==> config.mk <==
export PLATFORM = ihp-sg13g2
export DESIGN_NAME = vga_img_disp_flat
export DESIGN_NICKNAME = d
export VERILOG_FILES = /design/src/rtl/vga_pkg.sv /design/src/rtl/vga_img_disp_if.sv /design/src/rtl/vga_timing_gen.sv /design/src/rtl/vga_img_disp.sv /design/src/flat_wrapper.sv
export SDC_FILE = /design/constraint.sdc
export NUM_CORES = 1
export LEC_CHECK = 0
export ABC_AREA = 0
export BUFFER_PORTS_ARGS = -buffer_cell sg13g2_buf_2
export CORE_AREA = 22 22 130 133
export DETAILED_ROUTE_END_ITERATION = 12
export DIE_AREA = 0 0 152 155
export PLACE_DENSITY = 0.78
export RECOVER_POWER = 25
export SLEW_MARGIN = 15
export SYNTH_ARGS = -nofsm -noshare
export SYNTH_HDL_FRONTEND = slang
export SYNTH_SLANG_ARGS = --single-unit
==> constraint.sdc <==
create_clock -name clk -period 1.45 [get_ports clk]
set_input_delay 0.29 -clock clk [delete_from_list [all_inputs] [get_ports clk]]
set_output_delay 0.29 -clock clk [all_outputs]
set_load 0.005 [all_outputs]
==> src/rtl/vga_pkg.sv <==
// Shared VGA timing defaults and the RGB444 pixel layout used by the image display
// pipeline and its timing generator.
package vga_pkg;

  localparam int unsigned CLK_DIV_DEF  = 4;
  localparam int unsigned H_ACTIVE_DEF = 640;
  localparam int unsigned H_FP_DEF     = 16;
  localparam int unsigned H_SYNC_DEF   = 96;
  localparam int unsigned H_BP_DEF     = 48;
  localparam int unsigned V_ACTIVE_DEF = 480;
  localparam int unsigned V_FP_DEF     = 10;
  localparam int unsigned V_SYNC_DEF   = 2;
  localparam int unsigned V_BP_DEF     = 33;

  localparam int unsigned CH_W  = 4;
  localparam int unsigned RGB_W = 3 * CH_W;

  typedef struct packed {
    logic [CH_W-1:0] r;
    logic [CH_W-1:0] g;
    logic [CH_W-1:0] b;
  } rgb444_t;

  function automatic int unsigned line_total(input int unsigned act, input int unsigned fp,
                                             input int unsigned sync, input int unsigned bp);
    return act + fp + sync + bp;
  endfunction

endpackage

==> src/rtl/vga_img_disp_if.sv <==
// Read port of the image block RAM: address/enable out of the display, data back in.
interface vga_img_disp_if #(
  parameter int unsigned ADDR_W = 14,
  parameter int unsigned PIX_W  = 12
);
  logic              ram_en;
  logic [ADDR_W-1:0] ram_addr;
  logic [PIX_W-1:0]  ram_dout;

  modport master (output ram_en, output ram_addr, input ram_dout);
  modport slave  (input ram_en, input ram_addr, output ram_dout);
endinterface

==> src/rtl/vga_timing_gen.sv <==
// Pixel-tick divider plus horizontal/vertical raster counters and the raw (stage 0)
// active/sync/frame-start decodes.
module vga_timing_gen
  import vga_pkg::*;
#(
  parameter int unsigned CLK_DIV  = CLK_DIV_DEF,
  parameter int unsigned H_ACTIVE = H_ACTIVE_DEF,
  parameter int unsigned H_FP     = H_FP_DEF,
  parameter int unsigned H_SYNC   = H_SYNC_DEF,
  parameter int unsigned H_BP     = H_BP_DEF,
  parameter int unsigned V_ACTIVE = V_ACTIVE_DEF,
  parameter int unsigned V_FP     = V_FP_DEF,
  parameter int unsigned V_SYNC   = V_SYNC_DEF,
  parameter int unsigned V_BP     = V_BP_DEF,
  parameter int unsigned HCNT_W   = $clog2(H_ACTIVE + H_FP + H_SYNC + H_BP),
  parameter int unsigned VCNT_W   = $clog2(V_ACTIVE + V_FP + V_SYNC + V_BP)
) (
  input  logic              clk,
  input  logic              rst_n,
  output logic              tick_o,
  output logic [HCNT_W-1:0] hcnt_o,
  output logic [VCNT_W-1:0] vcnt_o,
  output logic              active_o,
  output logic              hs0_o,
  output logic              vs0_o,
  output logic              frame_start_o
);

  localparam int unsigned H_TOTAL = line_total(H_ACTIVE, H_FP, H_SYNC, H_BP);
  localparam int unsigned V_TOTAL = line_total(V_ACTIVE, V_FP, V_SYNC, V_BP);
  localparam int unsigned DIV_W   = $clog2(CLK_DIV);

  logic [DIV_W-1:0]  div_q,  div_d;
  logic [HCNT_W-1:0] hcnt_q, hcnt_d;
  logic [VCNT_W-1:0] vcnt_q, vcnt_d;
  logic              tick_s;

  assign tick_s = (div_q == DIV_W'(CLK_DIV - 1));

  // Next-state for divider and raster counters
  always_comb begin
    div_d  = div_q;
    hcnt_d = hcnt_q;
    vcnt_d = vcnt_q;
    if (tick_s) begin
      div_d = '0;
      if (hcnt_q == HCNT_W'(H_TOTAL - 1)) begin
        hcnt_d = '0;
        if (vcnt_q == VCNT_W'(V_TOTAL - 1)) begin
          vcnt_d = '0;
        end else begin
          vcnt_d = vcnt_q + VCNT_W'(1);
        end
      end else begin
        hcnt_d = hcnt_q + HCNT_W'(1);
      end
    end else begin
      div_d = div_q + DIV_W'(1);
    end
  end

  // Counter state registers
  always_ff @(posedge clk) begin
    if (!rst_n) begin
      div_q  <= '0;
      hcnt_q <= '0;
      vcnt_q <= '0;
    end else begin
      div_q  <= div_d;
      hcnt_q <= hcnt_d;
      vcnt_q <= vcnt_d;
    end
  end

  assign tick_o        = tick_s;
  assign hcnt_o        = hcnt_q;
  assign vcnt_o        = vcnt_q;
  assign active_o      = (hcnt_q < HCNT_W'(H_ACTIVE)) && (vcnt_q < VCNT_W'(V_ACTIVE));
  assign hs0_o         = !((hcnt_q >= HCNT_W'(H_ACTIVE + H_FP)) &&
                           (hcnt_q <  HCNT_W'(H_ACTIVE + H_FP + H_SYNC)));
  assign vs0_o         = !((vcnt_q >= VCNT_W'(V_ACTIVE + V_FP)) &&
                           (vcnt_q <  VCNT_W'(V_ACTIVE + V_FP + V_SYNC)));
  assign frame_start_o = tick_s && (hcnt_q == '0) && (vcnt_q == '0);

endmodule

==> src/rtl/vga_img_disp.sv <==
// VGA display of a raster-ordered image held in block RAM: image-window address
// generation followed by a two-tick pipeline that keeps colour and sync aligned.
module vga_img_disp
  import vga_pkg::*;
#(
  parameter int unsigned CLK_DIV  = CLK_DIV_DEF,
  parameter int unsigned H_ACTIVE = H_ACTIVE_DEF,
  parameter int unsigned H_FP     = H_FP_DEF,
  parameter int unsigned H_SYNC   = H_SYNC_DEF,
  parameter int unsigned H_BP     = H_BP_DEF,
  parameter int unsigned V_ACTIVE = V_ACTIVE_DEF,
  parameter int unsigned V_FP     = V_FP_DEF,
  parameter int unsigned V_SYNC   = V_SYNC_DEF,
  parameter int unsigned V_BP     = V_BP_DEF,
  parameter int unsigned IMG_W    = 128,
  parameter int unsigned IMG_H    = 128,
  parameter int unsigned X0       = 256,
  parameter int unsigned Y0       = 176,
  parameter int unsigned ADDR_W   = 14,
  parameter int unsigned PIX_W    = RGB_W,
  parameter logic [RGB_W-1:0] BG_COLOR = 12'h000
) (
  input  logic            clk,
  input  logic            rst_n,
  vga_img_disp_if.master  ram_bus,
  output logic [CH_W-1:0] vga_r,
  output logic [CH_W-1:0] vga_g,
  output logic [CH_W-1:0] vga_b,
  output logic            vga_hs,
  output logic            vga_vs,
  output logic            frame_start
);

  localparam int unsigned HCNT_W   = $clog2(line_total(H_ACTIVE, H_FP, H_SYNC, H_BP));
  localparam int unsigned VCNT_W   = $clog2(line_total(V_ACTIVE, V_FP, V_SYNC, V_BP));
  localparam int unsigned IMG_LAST = IMG_W * IMG_H - 1;

  logic              tick_s, active_s, hs0_s, vs0_s, in_img_s;
  logic [HCNT_W-1:0] hcnt_s;
  logic [VCNT_W-1:0] vcnt_s;
  logic [ADDR_W-1:0] base_addr_s;

  logic [ADDR_W-1:0] img_addr_q, img_addr_d;
  logic [ADDR_W-1:0] ram_addr_q, ram_addr_d;
  logic              ram_en_q, ram_en_d;
  logic              active_p1_q, active_p1_d;
  logic              hs_p1_q, hs_p1_d;
  logic              vs_p1_q, vs_p1_d;
  rgb444_t           rgb_q, rgb_d;
  logic              hs_q, hs_d;
  logic              vs_q, vs_d;

  vga_timing_gen #(
    .CLK_DIV (CLK_DIV),
    .H_ACTIVE(H_ACTIVE), .H_FP(H_FP), .H_SYNC(H_SYNC), .H_BP(H_BP),
    .V_ACTIVE(V_ACTIVE), .V_FP(V_FP), .V_SYNC(V_SYNC), .V_BP(V_BP),
    .HCNT_W  (HCNT_W),   .VCNT_W(VCNT_W)
  ) u_timing (
    .clk          (clk),
    .rst_n        (rst_n),
    .tick_o       (tick_s),
    .hcnt_o       (hcnt_s),
    .vcnt_o       (vcnt_s),
    .active_o     (active_s),
    .hs0_o        (hs0_s),
    .vs0_o        (vs0_s),
    .frame_start_o(frame_start)
  );

  assign in_img_s = (hcnt_s >= HCNT_W'(X0)) && (hcnt_s < HCNT_W'(X0 + IMG_W)) &&
                    (vcnt_s >= VCNT_W'(Y0)) && (vcnt_s < VCNT_W'(Y0 + IMG_H));

  // The frame origin re-seeds the raster address so no partial frame carries over.
  assign base_addr_s = ((hcnt_s == '0) && (vcnt_s == '0)) ? '0 : img_addr_q;

  // Next-state for the address counter and both pipeline stages
  always_comb begin
    img_addr_d  = img_addr_q;
    ram_addr_d  = ram_addr_q;
    ram_en_d    = ram_en_q;
    active_p1_d = active_p1_q;
    hs_p1_d     = hs_p1_q;
    vs_p1_d     = vs_p1_q;
    rgb_d       = rgb_q;
    hs_d        = hs_q;
    vs_d        = vs_q;
    if (tick_s) begin
      img_addr_d = base_addr_s;
      if (in_img_s) begin
        ram_addr_d = base_addr_s;
        img_addr_d = (base_addr_s == ADDR_W'(IMG_LAST)) ? '0 : base_addr_s + ADDR_W'(1);
      end else begin
        ram_addr_d = ram_addr_q;
      end
      // ram_en doubles as the delayed in-image flag for stage 2.
      ram_en_d    = in_img_s;
      active_p1_d = active_s;
      hs_p1_d     = hs0_s;
      vs_p1_d     = vs0_s;
      if (ram_en_q) begin
        rgb_d = rgb444_t'(ram_bus.ram_dout);
      end else if (active_p1_q) begin
        rgb_d = rgb444_t'(BG_COLOR);
      end else begin
        rgb_d = rgb444_t'(12'h000);
      end
      hs_d = hs_p1_q;
      vs_d = vs_p1_q;
    end else begin
      img_addr_d = img_addr_q;
    end
  end

  // Pipeline and address registers
  always_ff @(posedge clk) begin
    if (!rst_n) begin
      img_addr_q  <= '0;
      ram_addr_q  <= '0;
      ram_en_q    <= 1'b0;
      active_p1_q <= 1'b0;
      hs_p1_q     <= 1'b1;
      vs_p1_q     <= 1'b1;
      rgb_q       <= rgb444_t'(12'h000);
      hs_q        <= 1'b1;
      vs_q        <= 1'b1;
    end else begin
      img_addr_q  <= img_addr_d;
      ram_addr_q  <= ram_addr_d;
      ram_en_q    <= ram_en_d;
      active_p1_q <= active_p1_d;
      hs_p1_q     <= hs_p1_d;
      vs_p1_q     <= vs_p1_d;
      rgb_q       <= rgb_d;
      hs_q        <= hs_d;
      vs_q        <= vs_d;
    end
  end

  assign ram_bus.ram_en   = ram_en_q;
  assign ram_bus.ram_addr = ram_addr_q;
  assign vga_r  = rgb_q.r;
  assign vga_g  = rgb_q.g;
  assign vga_b  = rgb_q.b;
  assign vga_hs = hs_q;
  assign vga_vs = vs_q;

endmodule

==> src/flat_wrapper.sv <==
// flat-port wrapper written by rule: the top's interface ports become plain ports
module vga_img_disp_flat import vga_pkg::*;
#(
  parameter int unsigned CLK_DIV  = CLK_DIV_DEF,
  parameter int unsigned H_ACTIVE = H_ACTIVE_DEF,
  parameter int unsigned H_FP     = H_FP_DEF,
  parameter int unsigned H_SYNC   = H_SYNC_DEF,
  parameter int unsigned H_BP     = H_BP_DEF,
  parameter int unsigned V_ACTIVE = V_ACTIVE_DEF,
  parameter int unsigned V_FP     = V_FP_DEF,
  parameter int unsigned V_SYNC   = V_SYNC_DEF,
  parameter int unsigned V_BP     = V_BP_DEF,
  parameter int unsigned IMG_W    = 128,
  parameter int unsigned IMG_H    = 128,
  parameter int unsigned X0       = 256,
  parameter int unsigned Y0       = 176,
  parameter int unsigned ADDR_W   = 14,
  parameter int unsigned PIX_W    = RGB_W,
  parameter logic [RGB_W-1:0] BG_COLOR = 12'h000
)
  (clk, rst_n, vga_r, vga_g, vga_b, vga_hs, vga_vs, frame_start, ram_bus_ram_en, ram_bus_ram_addr, ram_bus_ram_dout);
  vga_img_disp_if #(.ADDR_W(ADDR_W), .PIX_W(PIX_W)) ram_bus_i ();
  input  logic clk;
  input  logic rst_n;
  output logic [CH_W-1:0] vga_r;
  output logic [CH_W-1:0] vga_g;
  output logic [CH_W-1:0] vga_b;
  output logic vga_hs;
  output logic vga_vs;
  output logic frame_start;
  output wire logic [$bits(ram_bus_i.ram_en)-1:0] ram_bus_ram_en;
  output wire logic [$bits(ram_bus_i.ram_addr)-1:0] ram_bus_ram_addr;
  input wire logic [$bits(ram_bus_i.ram_dout)-1:0] ram_bus_ram_dout;
  assign ram_bus_ram_en = ram_bus_i.ram_en;
  assign ram_bus_ram_addr = ram_bus_i.ram_addr;
  assign ram_bus_i.ram_dout = ram_bus_ram_dout;
  vga_img_disp #(.CLK_DIV(CLK_DIV), .H_ACTIVE(H_ACTIVE), .H_FP(H_FP), .H_SYNC(H_SYNC), .H_BP(H_BP), .V_ACTIVE(V_ACTIVE), .V_FP(V_FP), .V_SYNC(V_SYNC), .V_BP(V_BP), .IMG_W(IMG_W), .IMG_H(IMG_H), .X0(X0), .Y0(Y0), .ADDR_W(ADDR_W), .PIX_W(PIX_W), .BG_COLOR(BG_COLOR)) u_core (.clk(clk), .rst_n(rst_n), .ram_bus(ram_bus_i), .vga_r(vga_r), .vga_g(vga_g), .vga_b(vga_b), .vga_hs(vga_hs), .vga_vs(vga_vs), .frame_start(frame_start));
endmodule
# Yosys cells after proc, flatten, opt, wreduce, memory -nomap -nowiden
# Index checks and enable logic that the tools add are counted.
[op_classes]
add_sub_neg = 4
n_mul = 0
div = 0
n_lt_le_gt_ge = 8
n_eq_ne = 4
n_shift = 0
n_mux = 6
bitwise_logic = 1
reduce_logical = 15
[ops]
columns = ["cell", "n"]
rows = [
  ["14-bit two-way mux", 3],
  ["10-bit by 9-bit < comparator with 1-bit output (second input constant)", 3],
  ["10-bit by 1-bit adder with 10-bit output (second input constant)", 2],
  ["10-bit == test (second input constant)", 2],
  ["10-bit by 9-bit >= comparator with 1-bit output (second input constant)", 2],
  ["10-bit logical NOT", 2],
  ["10-bit two-way mux", 2],
  ["14-bit by 1-bit adder with 14-bit output (second input constant)", 1],
  ["14-bit == test (second input constant)", 1],
  ["12-bit two-way mux", 1],
  ["10-bit >= comparator (second input constant)", 1],
  ["10-bit by 8-bit >= comparator with 1-bit output (second input constant)", 1],
  ["10-bit < comparator (second input constant)", 1],
  ["1-bit logical AND", 8],
  ["2-bit AND reduction", 2],
  ["2-bit by 1-bit adder with 2-bit output (second input constant)", 1],
  ["2-bit == test (second input constant)", 1],
  ["1-bit logical NOT", 2],
  ["2-bit OR reduction", 1],
  ["1-bit NOT", 1],
]
[word_totals]
ff_bits = 67
latch_bits = 0
ramBits = 0
mem_bits_ro = 0
out_inout_bits = 30
wordCells = 51
mem_count = 0

# Longest topological paths before layout
# Gate-level depths: netlist of the first run.
[depth]
depth_word = 6
depth_mapped = 8
ltp_nobuf = 5

# Modules after synthesis
# From an unflattened synthesis of the first run, not the netlist that was laid out.
[unflattened]
cells_unflattened = 356
area_unflattened_um2 = 6075.9
[modules_own_cells]
columns = ["mod", "instances", "cells_each", "area_each_um2", "seq_area_each_um2"]
rows = [
  ["vga_img_disp", 1, 226, 3878.7, 2204.5],
  ["vga_timing_gen", 1, 130, 2197.2, 1077.8],
]

# Worst setup path before layout of the first run
# OpenSTA, ideal clock, no wires.
[synth_timing]
kind = "register -> register"
from = "register u_core.img_addr_q[2]"
to = "register u_core.img_addr_q[12]"
setup_time_ns = 0.122
arrival_time_ns = 1.185
required_time_ns = 1.328
setup_slack_ns = 0.144
path_stages_with_launch = 7
period_less_slack_ns = 1.306
path_cell_list = "dfrbpq_1 > and4_1 > and4_1 > buf_8 > nand4_1 > nor4_1 > mux2_1"
[synth_between]
elab_chain_len = 4
elab_cells_between_ends = 5
cone_classes = "add/sub: 1; eq/ne: 1; mux: 3"
[synth_rtl]
columns = ["item", "line_no", "source"]
rows = [
  ["from (decl)", "vga_img_disp.sv:43", "logic [ADDR_W-1:0] img_addr_q, img_addr_d;"],
  ["from (signal assigned)", "vga_img_disp.sv:127", "img_addr_q <= img_addr_d;"],
  ["14-bit two-way mux *", "vga_img_disp.sv:74", "assign base_addr_s = ((hcnt_s == '0) && (vcnt_s == '0)) ? '0 : img_addr_q;"],
  ["14-bit by 1-bit adder with 14-bit output or 14-bit == test (tied branches)", "vga_img_disp.sv:91", "img_addr_d = (base_addr_s == ADDR_W'(IMG_LAST)) ? '0 : base_addr_s + ADDR_W'(1);"],
  ["14-bit two-way mux *", "vga_img_disp.sv:91", ""],
  ["14-bit two-way mux *", "vga_img_disp.sv:89", "if (in_img_s) begin"],
]
# Mark *: on every way between the ends. The rest lies on a longest branch, timed or not.
# A chain may end at the register's enable or synchronous reset.

# Worst setup path after layout of the first run
[layout_timing]
from = "register u_core.u_timing.vcnt_q[6], in the netlist u_core.u_timing.vcnt_o[6]"
to = "output frame_start"
[layout_between]
elab_chain_len = 2
[layout_rtl]
columns = ["item", "line_no", "source"]
rows = [
  ["from (decl)", "vga_timing_gen.sv:35", "logic [VCNT_W-1:0] vcnt_q, vcnt_d;"],
  ["from (signal assigned)", "vga_timing_gen.sv:71", "vcnt_q <= vcnt_d;"],
  ["10-bit logical NOT", "vga_timing_gen.sv:83", "assign frame_start_o = tick_s && (hcnt_q == '0) && (vcnt_q == '0);"],
  ["1-bit logical AND", "vga_timing_gen.sv:83", ""],
  ["to (decl)", "flat_wrapper.sv:30", "output logic frame_start;"],
]
# Every way passes these cells.

==> flow_summary.json, run 1 <==
{
  "status": "complete, but fails checks",
  "violations": "max-fanout violations, negative setup slack",
  "syn_avg_cell_area_um2": 15.8,
  "cts_buffers": 17,
  "start_util_pct": 55.9,
  "wl_mm": 12.8,
  "ys_types": 31,
  "setup_ws_ns": -0.0466,
  "vdd_drop_max_v": 0.0124,
  "synthesis.area_um2": 6590,
  "cap_violations": 0,
  "yosysSeqAreaShare_pct": 49.8,
  "grt_use_total_pct": 7.68,
  "die-area_um2": 23600,
  "nFillCells": 589,
  "worst_pin_slew_ns": 0.243,
  "diodes": 0,
  "setup_viol": 1,
  "min-delay-path-class": "primary input to flip-flop",
  "n_tap_cell": 0,
  "fp.dieW_um": 152,
  "ant_nets": 0,
  "wl_metal3_mm": 5.03,
  "drv_fanout": 1,
  "drtIter0Drc": 226,
  "vias": 3471,
  "multi_input_area_um2": 3000,
  "slowest_delay_ns": 0.23,
  "clk_pin_slew_ns": 0.03,
  "num_rows": 29,
  "overflow": 0,
  "grt_pass1_vias": 3418,
  "finalHoldViolCount": 0,
  "route.layer.metal2.wl_mm": 7.35,
  "synth_top_flop_cell": "dfrbpq_1",
  "first_pass_iters": 4,
  "die_h_um": 155,
  "critPathMostFrequentCell": "buf_2",
  "ys_ff_latch": 67,
  "rsz0062_at_grt": "true",
  "ios": 44,
  "place_ws_ns": 0.0715,
  "min_period_ns": 1.50,
  "portBuffers": 43,
  "fin_skew_ns": 0.00730,
  "slew_viol_final": 0,
  "routed_via_density": 5.84,
  "synthCells": 417,
  "crit_chain": "or4_1, nor3_2, buf_2, nand3_1, inv_1, buf_2",
  "crit_type": "flip-flop to primary output",
  "start_kind": "flip-flop",
  "drc": 0,
  "seq_area_um2": 3290,
  "pwr_density_cell_nw_per_um2": 491,
  "slew_headroom_pct": 90.3,
  "post_drt_wl_per_cell_um": 21.6,
  "whs_ns": 0.139,
  "cts-root-buf": "buf_4",
  "synth_warnings": 1,
  "place_congestion": 0.515,
  "cp_num_buf_inv": 3,
  "whs_path_depth": 3,
  "fin_crit_sh_pct": 103,
  "r2r_cells": 5,
  "grt_start_max_net_pins": 17,
  "clkLatencyLatePin_ns": 0.33,
  "power.total_uw": 4040,
  "wl_metal4_um": 462,
  "antenna_found_initial": 0,
  "path_max_fanout": 2,
  "nNetsFinal": 597,
  "grt_pass1_wl_mm": 20.8,
  "area.growth.synth_to_final_pct": 24.9,
  "cp.required_ns": 1.16,
  "path_depth": 6,
  "leakagePower_uw": 0.258,
  "slowest_stage": "or4_1",
  "fmax_ghz": 0.668,
  "endpoint_kind": "primary output",
  "cts_tree": "built",
  "clock-sinks": 67,
  "drive_gt1_share_pct": 9.93,
  "core_area_um2": 11800,
  "crit_family": "simple AND/OR/NAND/NOR gates",
  "max-clock-path-buffers": 2,
  "h-tree-depth": 4,
  "post-dp-hpwl_mm": 9.95,
  "cp.arrival_ns": 1.21
}
-- final cells by class --
| type | count | share of cell area (%) |
|---|---|---|
| flip-flops and latches | 67 | 39.9 |
| clock inverters | 13 | 0.859 |
| repair buffers | 117 | 11.5 |
| clock buffers | 17 | 4.76 |
| tie cells | 67 | 5.90 |
| inverters | 9 | 0.595 |
| multi-input cells | 304 | 36.5 |
-- tightest hold or removal path, cell delays in order --
cell and delay [ns]:
buf_2 0.06, nand3_1 0.04, a21oi_1 0.05
-- metal layers --
metal	GRT usage [%]	vias up	part of all wire, %
Metal1	-	1808	-
Metal2	21.4	1580	57
Metal3	10.5	83	39
Metal4	0.317	0	3.6
Metal5	0	-	0
-- cells in the mapped netlist (3+ instances only) --
cell / n / area share [%]
a21oi_1: 43 / 5.9
and2_1: 8 / 1.1
and3_1: 3 / 0.58
and4_1: 7 / 1.5
buf_1: 30 / 3.3
buf_2: 5 / 0.69
dfrbpq_1: 67 / 50
inv_1: 9 / 0.74
nand2_1: 49 / 5.4
nand2b_1: 12 / 1.7
nand3_1: 35 / 4.8
nand3b_1: 6 / 1.2
nand4_1: 24 / 4.0
nor2_1: 24 / 2.6
nor2b_1: 4 / 0.55
nor3_1: 7 / 0.96
nor4_1: 12 / 2.0
o21ai_1: 29 / 4.0
or4_1: 9 / 2.0
xnor2_1: 12 / 2.6
xor2_1: 8 / 1.8
-- repair_timing --
item,in CTS,in global routing
hold buffers,0,0
setup endpoints to repair,1,24
pin swaps,4,4
setup buffers,14,3
gates resized for setup,8,3
-- power by group --
part / switching (uW) / internal [uW] / total, uW
Clock: 542 / 857 / 1400
Combinational: 97.9 / 40.0 / 138
Sequential: 4.96 / 2500 / 2500
Total: 645 / 3400 / 4040
-- placed cells by master, fill, tap and decap left out, types with 2 or more instances in the layout --
master / Yosys / routed
a21o_1: 2 / 2
a21oi_1: 43 / 41
a21oi_2: 0 / 2
a221oi_1: 2 / 2
a22oi_1: 2 / 2
and2_1: 8 / 8
and3_1: 3 / 3
and4_1: 7 / 6
buf_1: 30 / 86
buf_2: 5 / 27
buf_4: 0 / 3
buf_8: 1 / 18
dfrbpq_1: 67 / 64
dfrbpq_2: 0 / 3
inv_1: 9 / 22
mux2_1: 2 / 2
nand2_1: 49 / 49
nand2b_1: 12 / 12
nand3_1: 35 / 35
nand3b_1: 6 / 6
nand4_1: 24 / 24
nor2_1: 24 / 24
nor2b_1: 4 / 4
nor3_1: 7 / 5
nor3_2: 0 / 2
nor4_1: 12 / 11
o21ai_1: 29 / 29
or4_1: 9 / 9
tiehi: 1 / 67
xnor2_1: 12 / 12
xor2_1: 8 / 8
-- sequential cells by signal, indices dropped and copies added, names as in the netlist --
signal                   flops
u_core.vga_r                 4
u_core.vga_vs                1
u_core.vga_g                 4
u_core.img_addr_q           14
u_core.vga_hs                1
u_core.u_timing.vcnt_o      10
u_core.ram_bus.ram_en        1
u_core.vs_p1_q               1
u_core.u_timing.div_q        2
u_core.ram_bus.ram_addr     14
u_core.hs_p1_q               1
u_core.u_timing.hcnt_o      10
u_core.vga_b                 4
-- final timing paths --
kind                                              to                                   start  slack (ns)
setup reg to reg  u_core.img_addr_q[12]$_SDFFE_PN0P_       u_core.img_addr_q[5]$_SDFFE_PN0P_        0.04
hold reg to reg         u_core.vga_g[2]$_SDFFE_PN0P_            u_core.vga_g[2]$_SDFFE_PN0P_        0.29
setup / recovery                         frame_start  u_core.u_timing.vcnt_o[6]$_SDFFE_PN0P_       -0.05
hold / removal          u_core.vga_g[0]$_SDFFE_PN0P_                     ram_bus_ram_dout[4]        0.14
-- logic make-up after synthesis --
family | synth area share, %
xor gates and xnor gates | 4.40
muxes | 0.551
and+or+nand+nor | 29.0
DFF | 49.8
other | 0.110
buffers and inverters | 5.09
AOI/OAI and AO/OA | 11.1
-- stage by stage --
stage / util (%) / cells / setup TNS [ns] / cell area [um^2]
after floorplan: - / 483 / 0 / 7070
after global placement: 65.1 / 551 / 0 / 7670
after detailed placement: 65.1 / 551 / 0 / 7670
after CTS: 70.1 / 595 / -0.0460 / 8260
after global routing: 69.9 / 594 / -0.132 / 8240
final: 69.9 / 594 / -0.0466 / 8240
(Power assumes the default switching activity.)
==> run 2: changes to the inputs <==
CORE_AREA = 22 22 152 155   (was 22 22 130 133)
DIE_AREA = 0 0 174 177   (was 0 0 152 155)
PLACE_DENSITY = 0.56   (was 0.78)
==> run 2 against run 1 <==
The run ends with max-fanout violations unresolved. Global-route usage down 1.6 points. Final area rose by 0.18%. Cell count down 0.34%. First-iteration DRC count fell by 44%. Clock-buffer cell count is the same. Hold slack improved by 0.0029 ns. Sequential share of layout area rose by 0.13 points. Critical path depth decreased by 1. Routed wire length grew 2.5%. Critical endpoint unchanged. Largest cell class unchanged.
==> flow_summary.json, run 2 (synthesized netlist as in run 1, its figures left out) <==
{
  "place_congestion": 0.508,
  "endpoint_kind": "primary output",
  "start_kind": "flip-flop",
  "die-area_um2": 30800,
  "clkPwrFrac_pct": 34.7,
  "cp.required_ns": 1.16,
  "rrSetupSlack_ns": 0.08,
  "start_util_pct": 38.4,
  "h-tree-depth": 4,
  "ios": 44,
  "fp.dieW_um": 174,
  "routed_via_density": 5.65,
  "dp.cells": 550,
  "fmax_ghz": 0.694,
  "grt_use_total_pct": 6.07,
  "antenna_found_initial": 0,
  "p_switching_uw": 650,
  "clock-sinks": 67,
  "whs_path_depth": 3,
  "switching_share_pct": 16.1,
  "combPwrFrac_pct": 3.4,
  "setup_viol": 0,
  "num_rows": 35,
  "drive_gt1_share_pct": 11.7,
  "max-clock-path-buffers": 2,
  "cts_buffers": 17,
  "drv_fanout": 1,
  "fin_skew_ns": 0.00603,
  "drc": 0,
  "grt_pass1_wl_mm": 21.5,
  "min_period_ns": 1.44,
  "cap_violations": 0,
  "overflow": 0,
  "cts_tree": "built",
  "wl_mm": 13.2,
  "final_cells": 592,
  "finalHoldViolCount": 0,
  "diodes": 0,
  "slew_viol_final": 0,
  "n_tap_cell": 0,
  "worst_pin_slew_ns": 0.366,
  "crit_type": "flip-flop to primary output",
  "power.total_uw": 4050,
  "cts-root-buf": "buf_4",
  "p_seq_share_pct": 61.9,
  "grt_pass1_vias": 3485,
  "clkLatencyLatePin_ns": 0.33,
  "drtIter0Drc": 127,
  "core_area_um2": 17100,
  "vdd_drop_max_v": 0.00809,
  "post_drt_wl_per_cell_um": 22.2,
  "whs_ns": 0.142,
  "grt_start_max_net_pins": 17,
  "p_int_uw": 3400,
  "rsz0062_at_grt": "true",
  "slew_headroom_pct": 85.4,
  "area.growth.synth_to_final_pct": 25.2,
  "r2r_cells": 8,
  "layout_commonest_cell": "buf_1",
  "cts_hold_buf": 0,
  "pwr_density_cell_nw_per_um2": 491,
  "fin_crit_sh_pct": 99.3,
  "violations": "max-fanout violations",
  "first_pass_iters": 4,
  "path_max_fanout": 2,
  "min-delay-path-class": "primary input to flip-flop",
  "vias": 3344,
  "status": "complete, but fails checks",
  "clk_pin_slew_ns": 0.03,
  "layout_common_cells": "buf_1 (86), tiehi (67), dfrbpq_1 (55)",
  "leakagePower_uw": 0.583,
  "cp.arrival_ns": 1.15,
  "nFillCells": 1069,
  "nNetsFinal": 595,
  "ant_nets": 0,
  "portBuffers": 43,
  "post-dp-hpwl_mm": 9.91,
  "die_h_um": 177
}
## run 2: cell types whose count changed in the layout (fill, tap and decap cells not counted), sizes merged
cell	before	now
buf	134	132
## run 2: final cells by class
type                            instances  area [um^2]  share of cell area [%]
Inverter                                9         49.0                   0.594
Tie cell                               67          486                    5.89
Clock inverter                         13         70.8                   0.858
Multi-Input combinational cell        304         3030                    36.7
Clock buffer                           17          392                    4.75
Sequential cell                        67         3300                    40.0
Timing Repair Buffer                  115          922                    11.2
## run 2: repair_timing
action                                  CTS  global route
endpoints found under the setup margin    2            17
pin swaps                                 6             3
gates resized for setup                  16             5
setup buffers                            11             1
## run 2: metal layers
layer	track usage, %	vias up	wire length [um]
Metal2	15.6	1497	7290
Metal1	-	1798	-
Metal4	0.105	0	249
Metal5	0	-	0
Metal3	9.38	49	5610
## run 2: final timing paths
| kind | startpoint | end |
|---|---|---|
| max | u_core.u_timing.vcnt_o[3]$_SDFFE_PN0P_ | frame_start |
| min | ram_bus_ram_dout[4] | u_core.vga_g[0]$_SDFFE_PN0P_ |
| max reg2reg | u_core.u_timing.vcnt_o[3]$_SDFFE_PN0P_ | u_core.img_addr_q[13]$_SDFFE_PN0P_ |
| min reg2reg | u_core.vga_g[0]$_SDFFE_PN0P_ | u_core.vga_g[0]$_SDFFE_PN0P_ |
## run 2: through the flow
| step | worst slack, ns | TNS, ns | util (%) | instance area, um^2 |
|---|---|---|---|---|
| floorplan | 0.144 | 0 | - | 7070 |
| global placement | 0.0359 | 0 | 44.6 | 7650 |
| detailed placement | 0.00783 | 0 | 44.6 | 7650 |
| CTS | -0.0156 | -0.0156 | 48.2 | 8260 |
| global route | -0.112 | -0.112 | 48.1 | 8250 |
| finish | 0.00959 | 0 | 48.1 | 8250 |
## run 2: power by group through the flow
stage / clock [uW] / combinational (uW) / sequential [uW]
floorplan: 0 / 82.9 / 2530
global placement: 0 / 132 / 2530
detailed placement: 0 / 132 / 2530
CTS: 1450 / 137 / 2500
global route: 1550 / 158 / 2500
finish: 1400 / 139 / 2510
## run 2: critical path, stage by stage (launching register included)
cell      delay [ns]
dfrbpq_1        0.20
nor4_2          0.15
and4_2          0.21
nand3_1         0.13
inv_1           0.05
buf_2           0.08
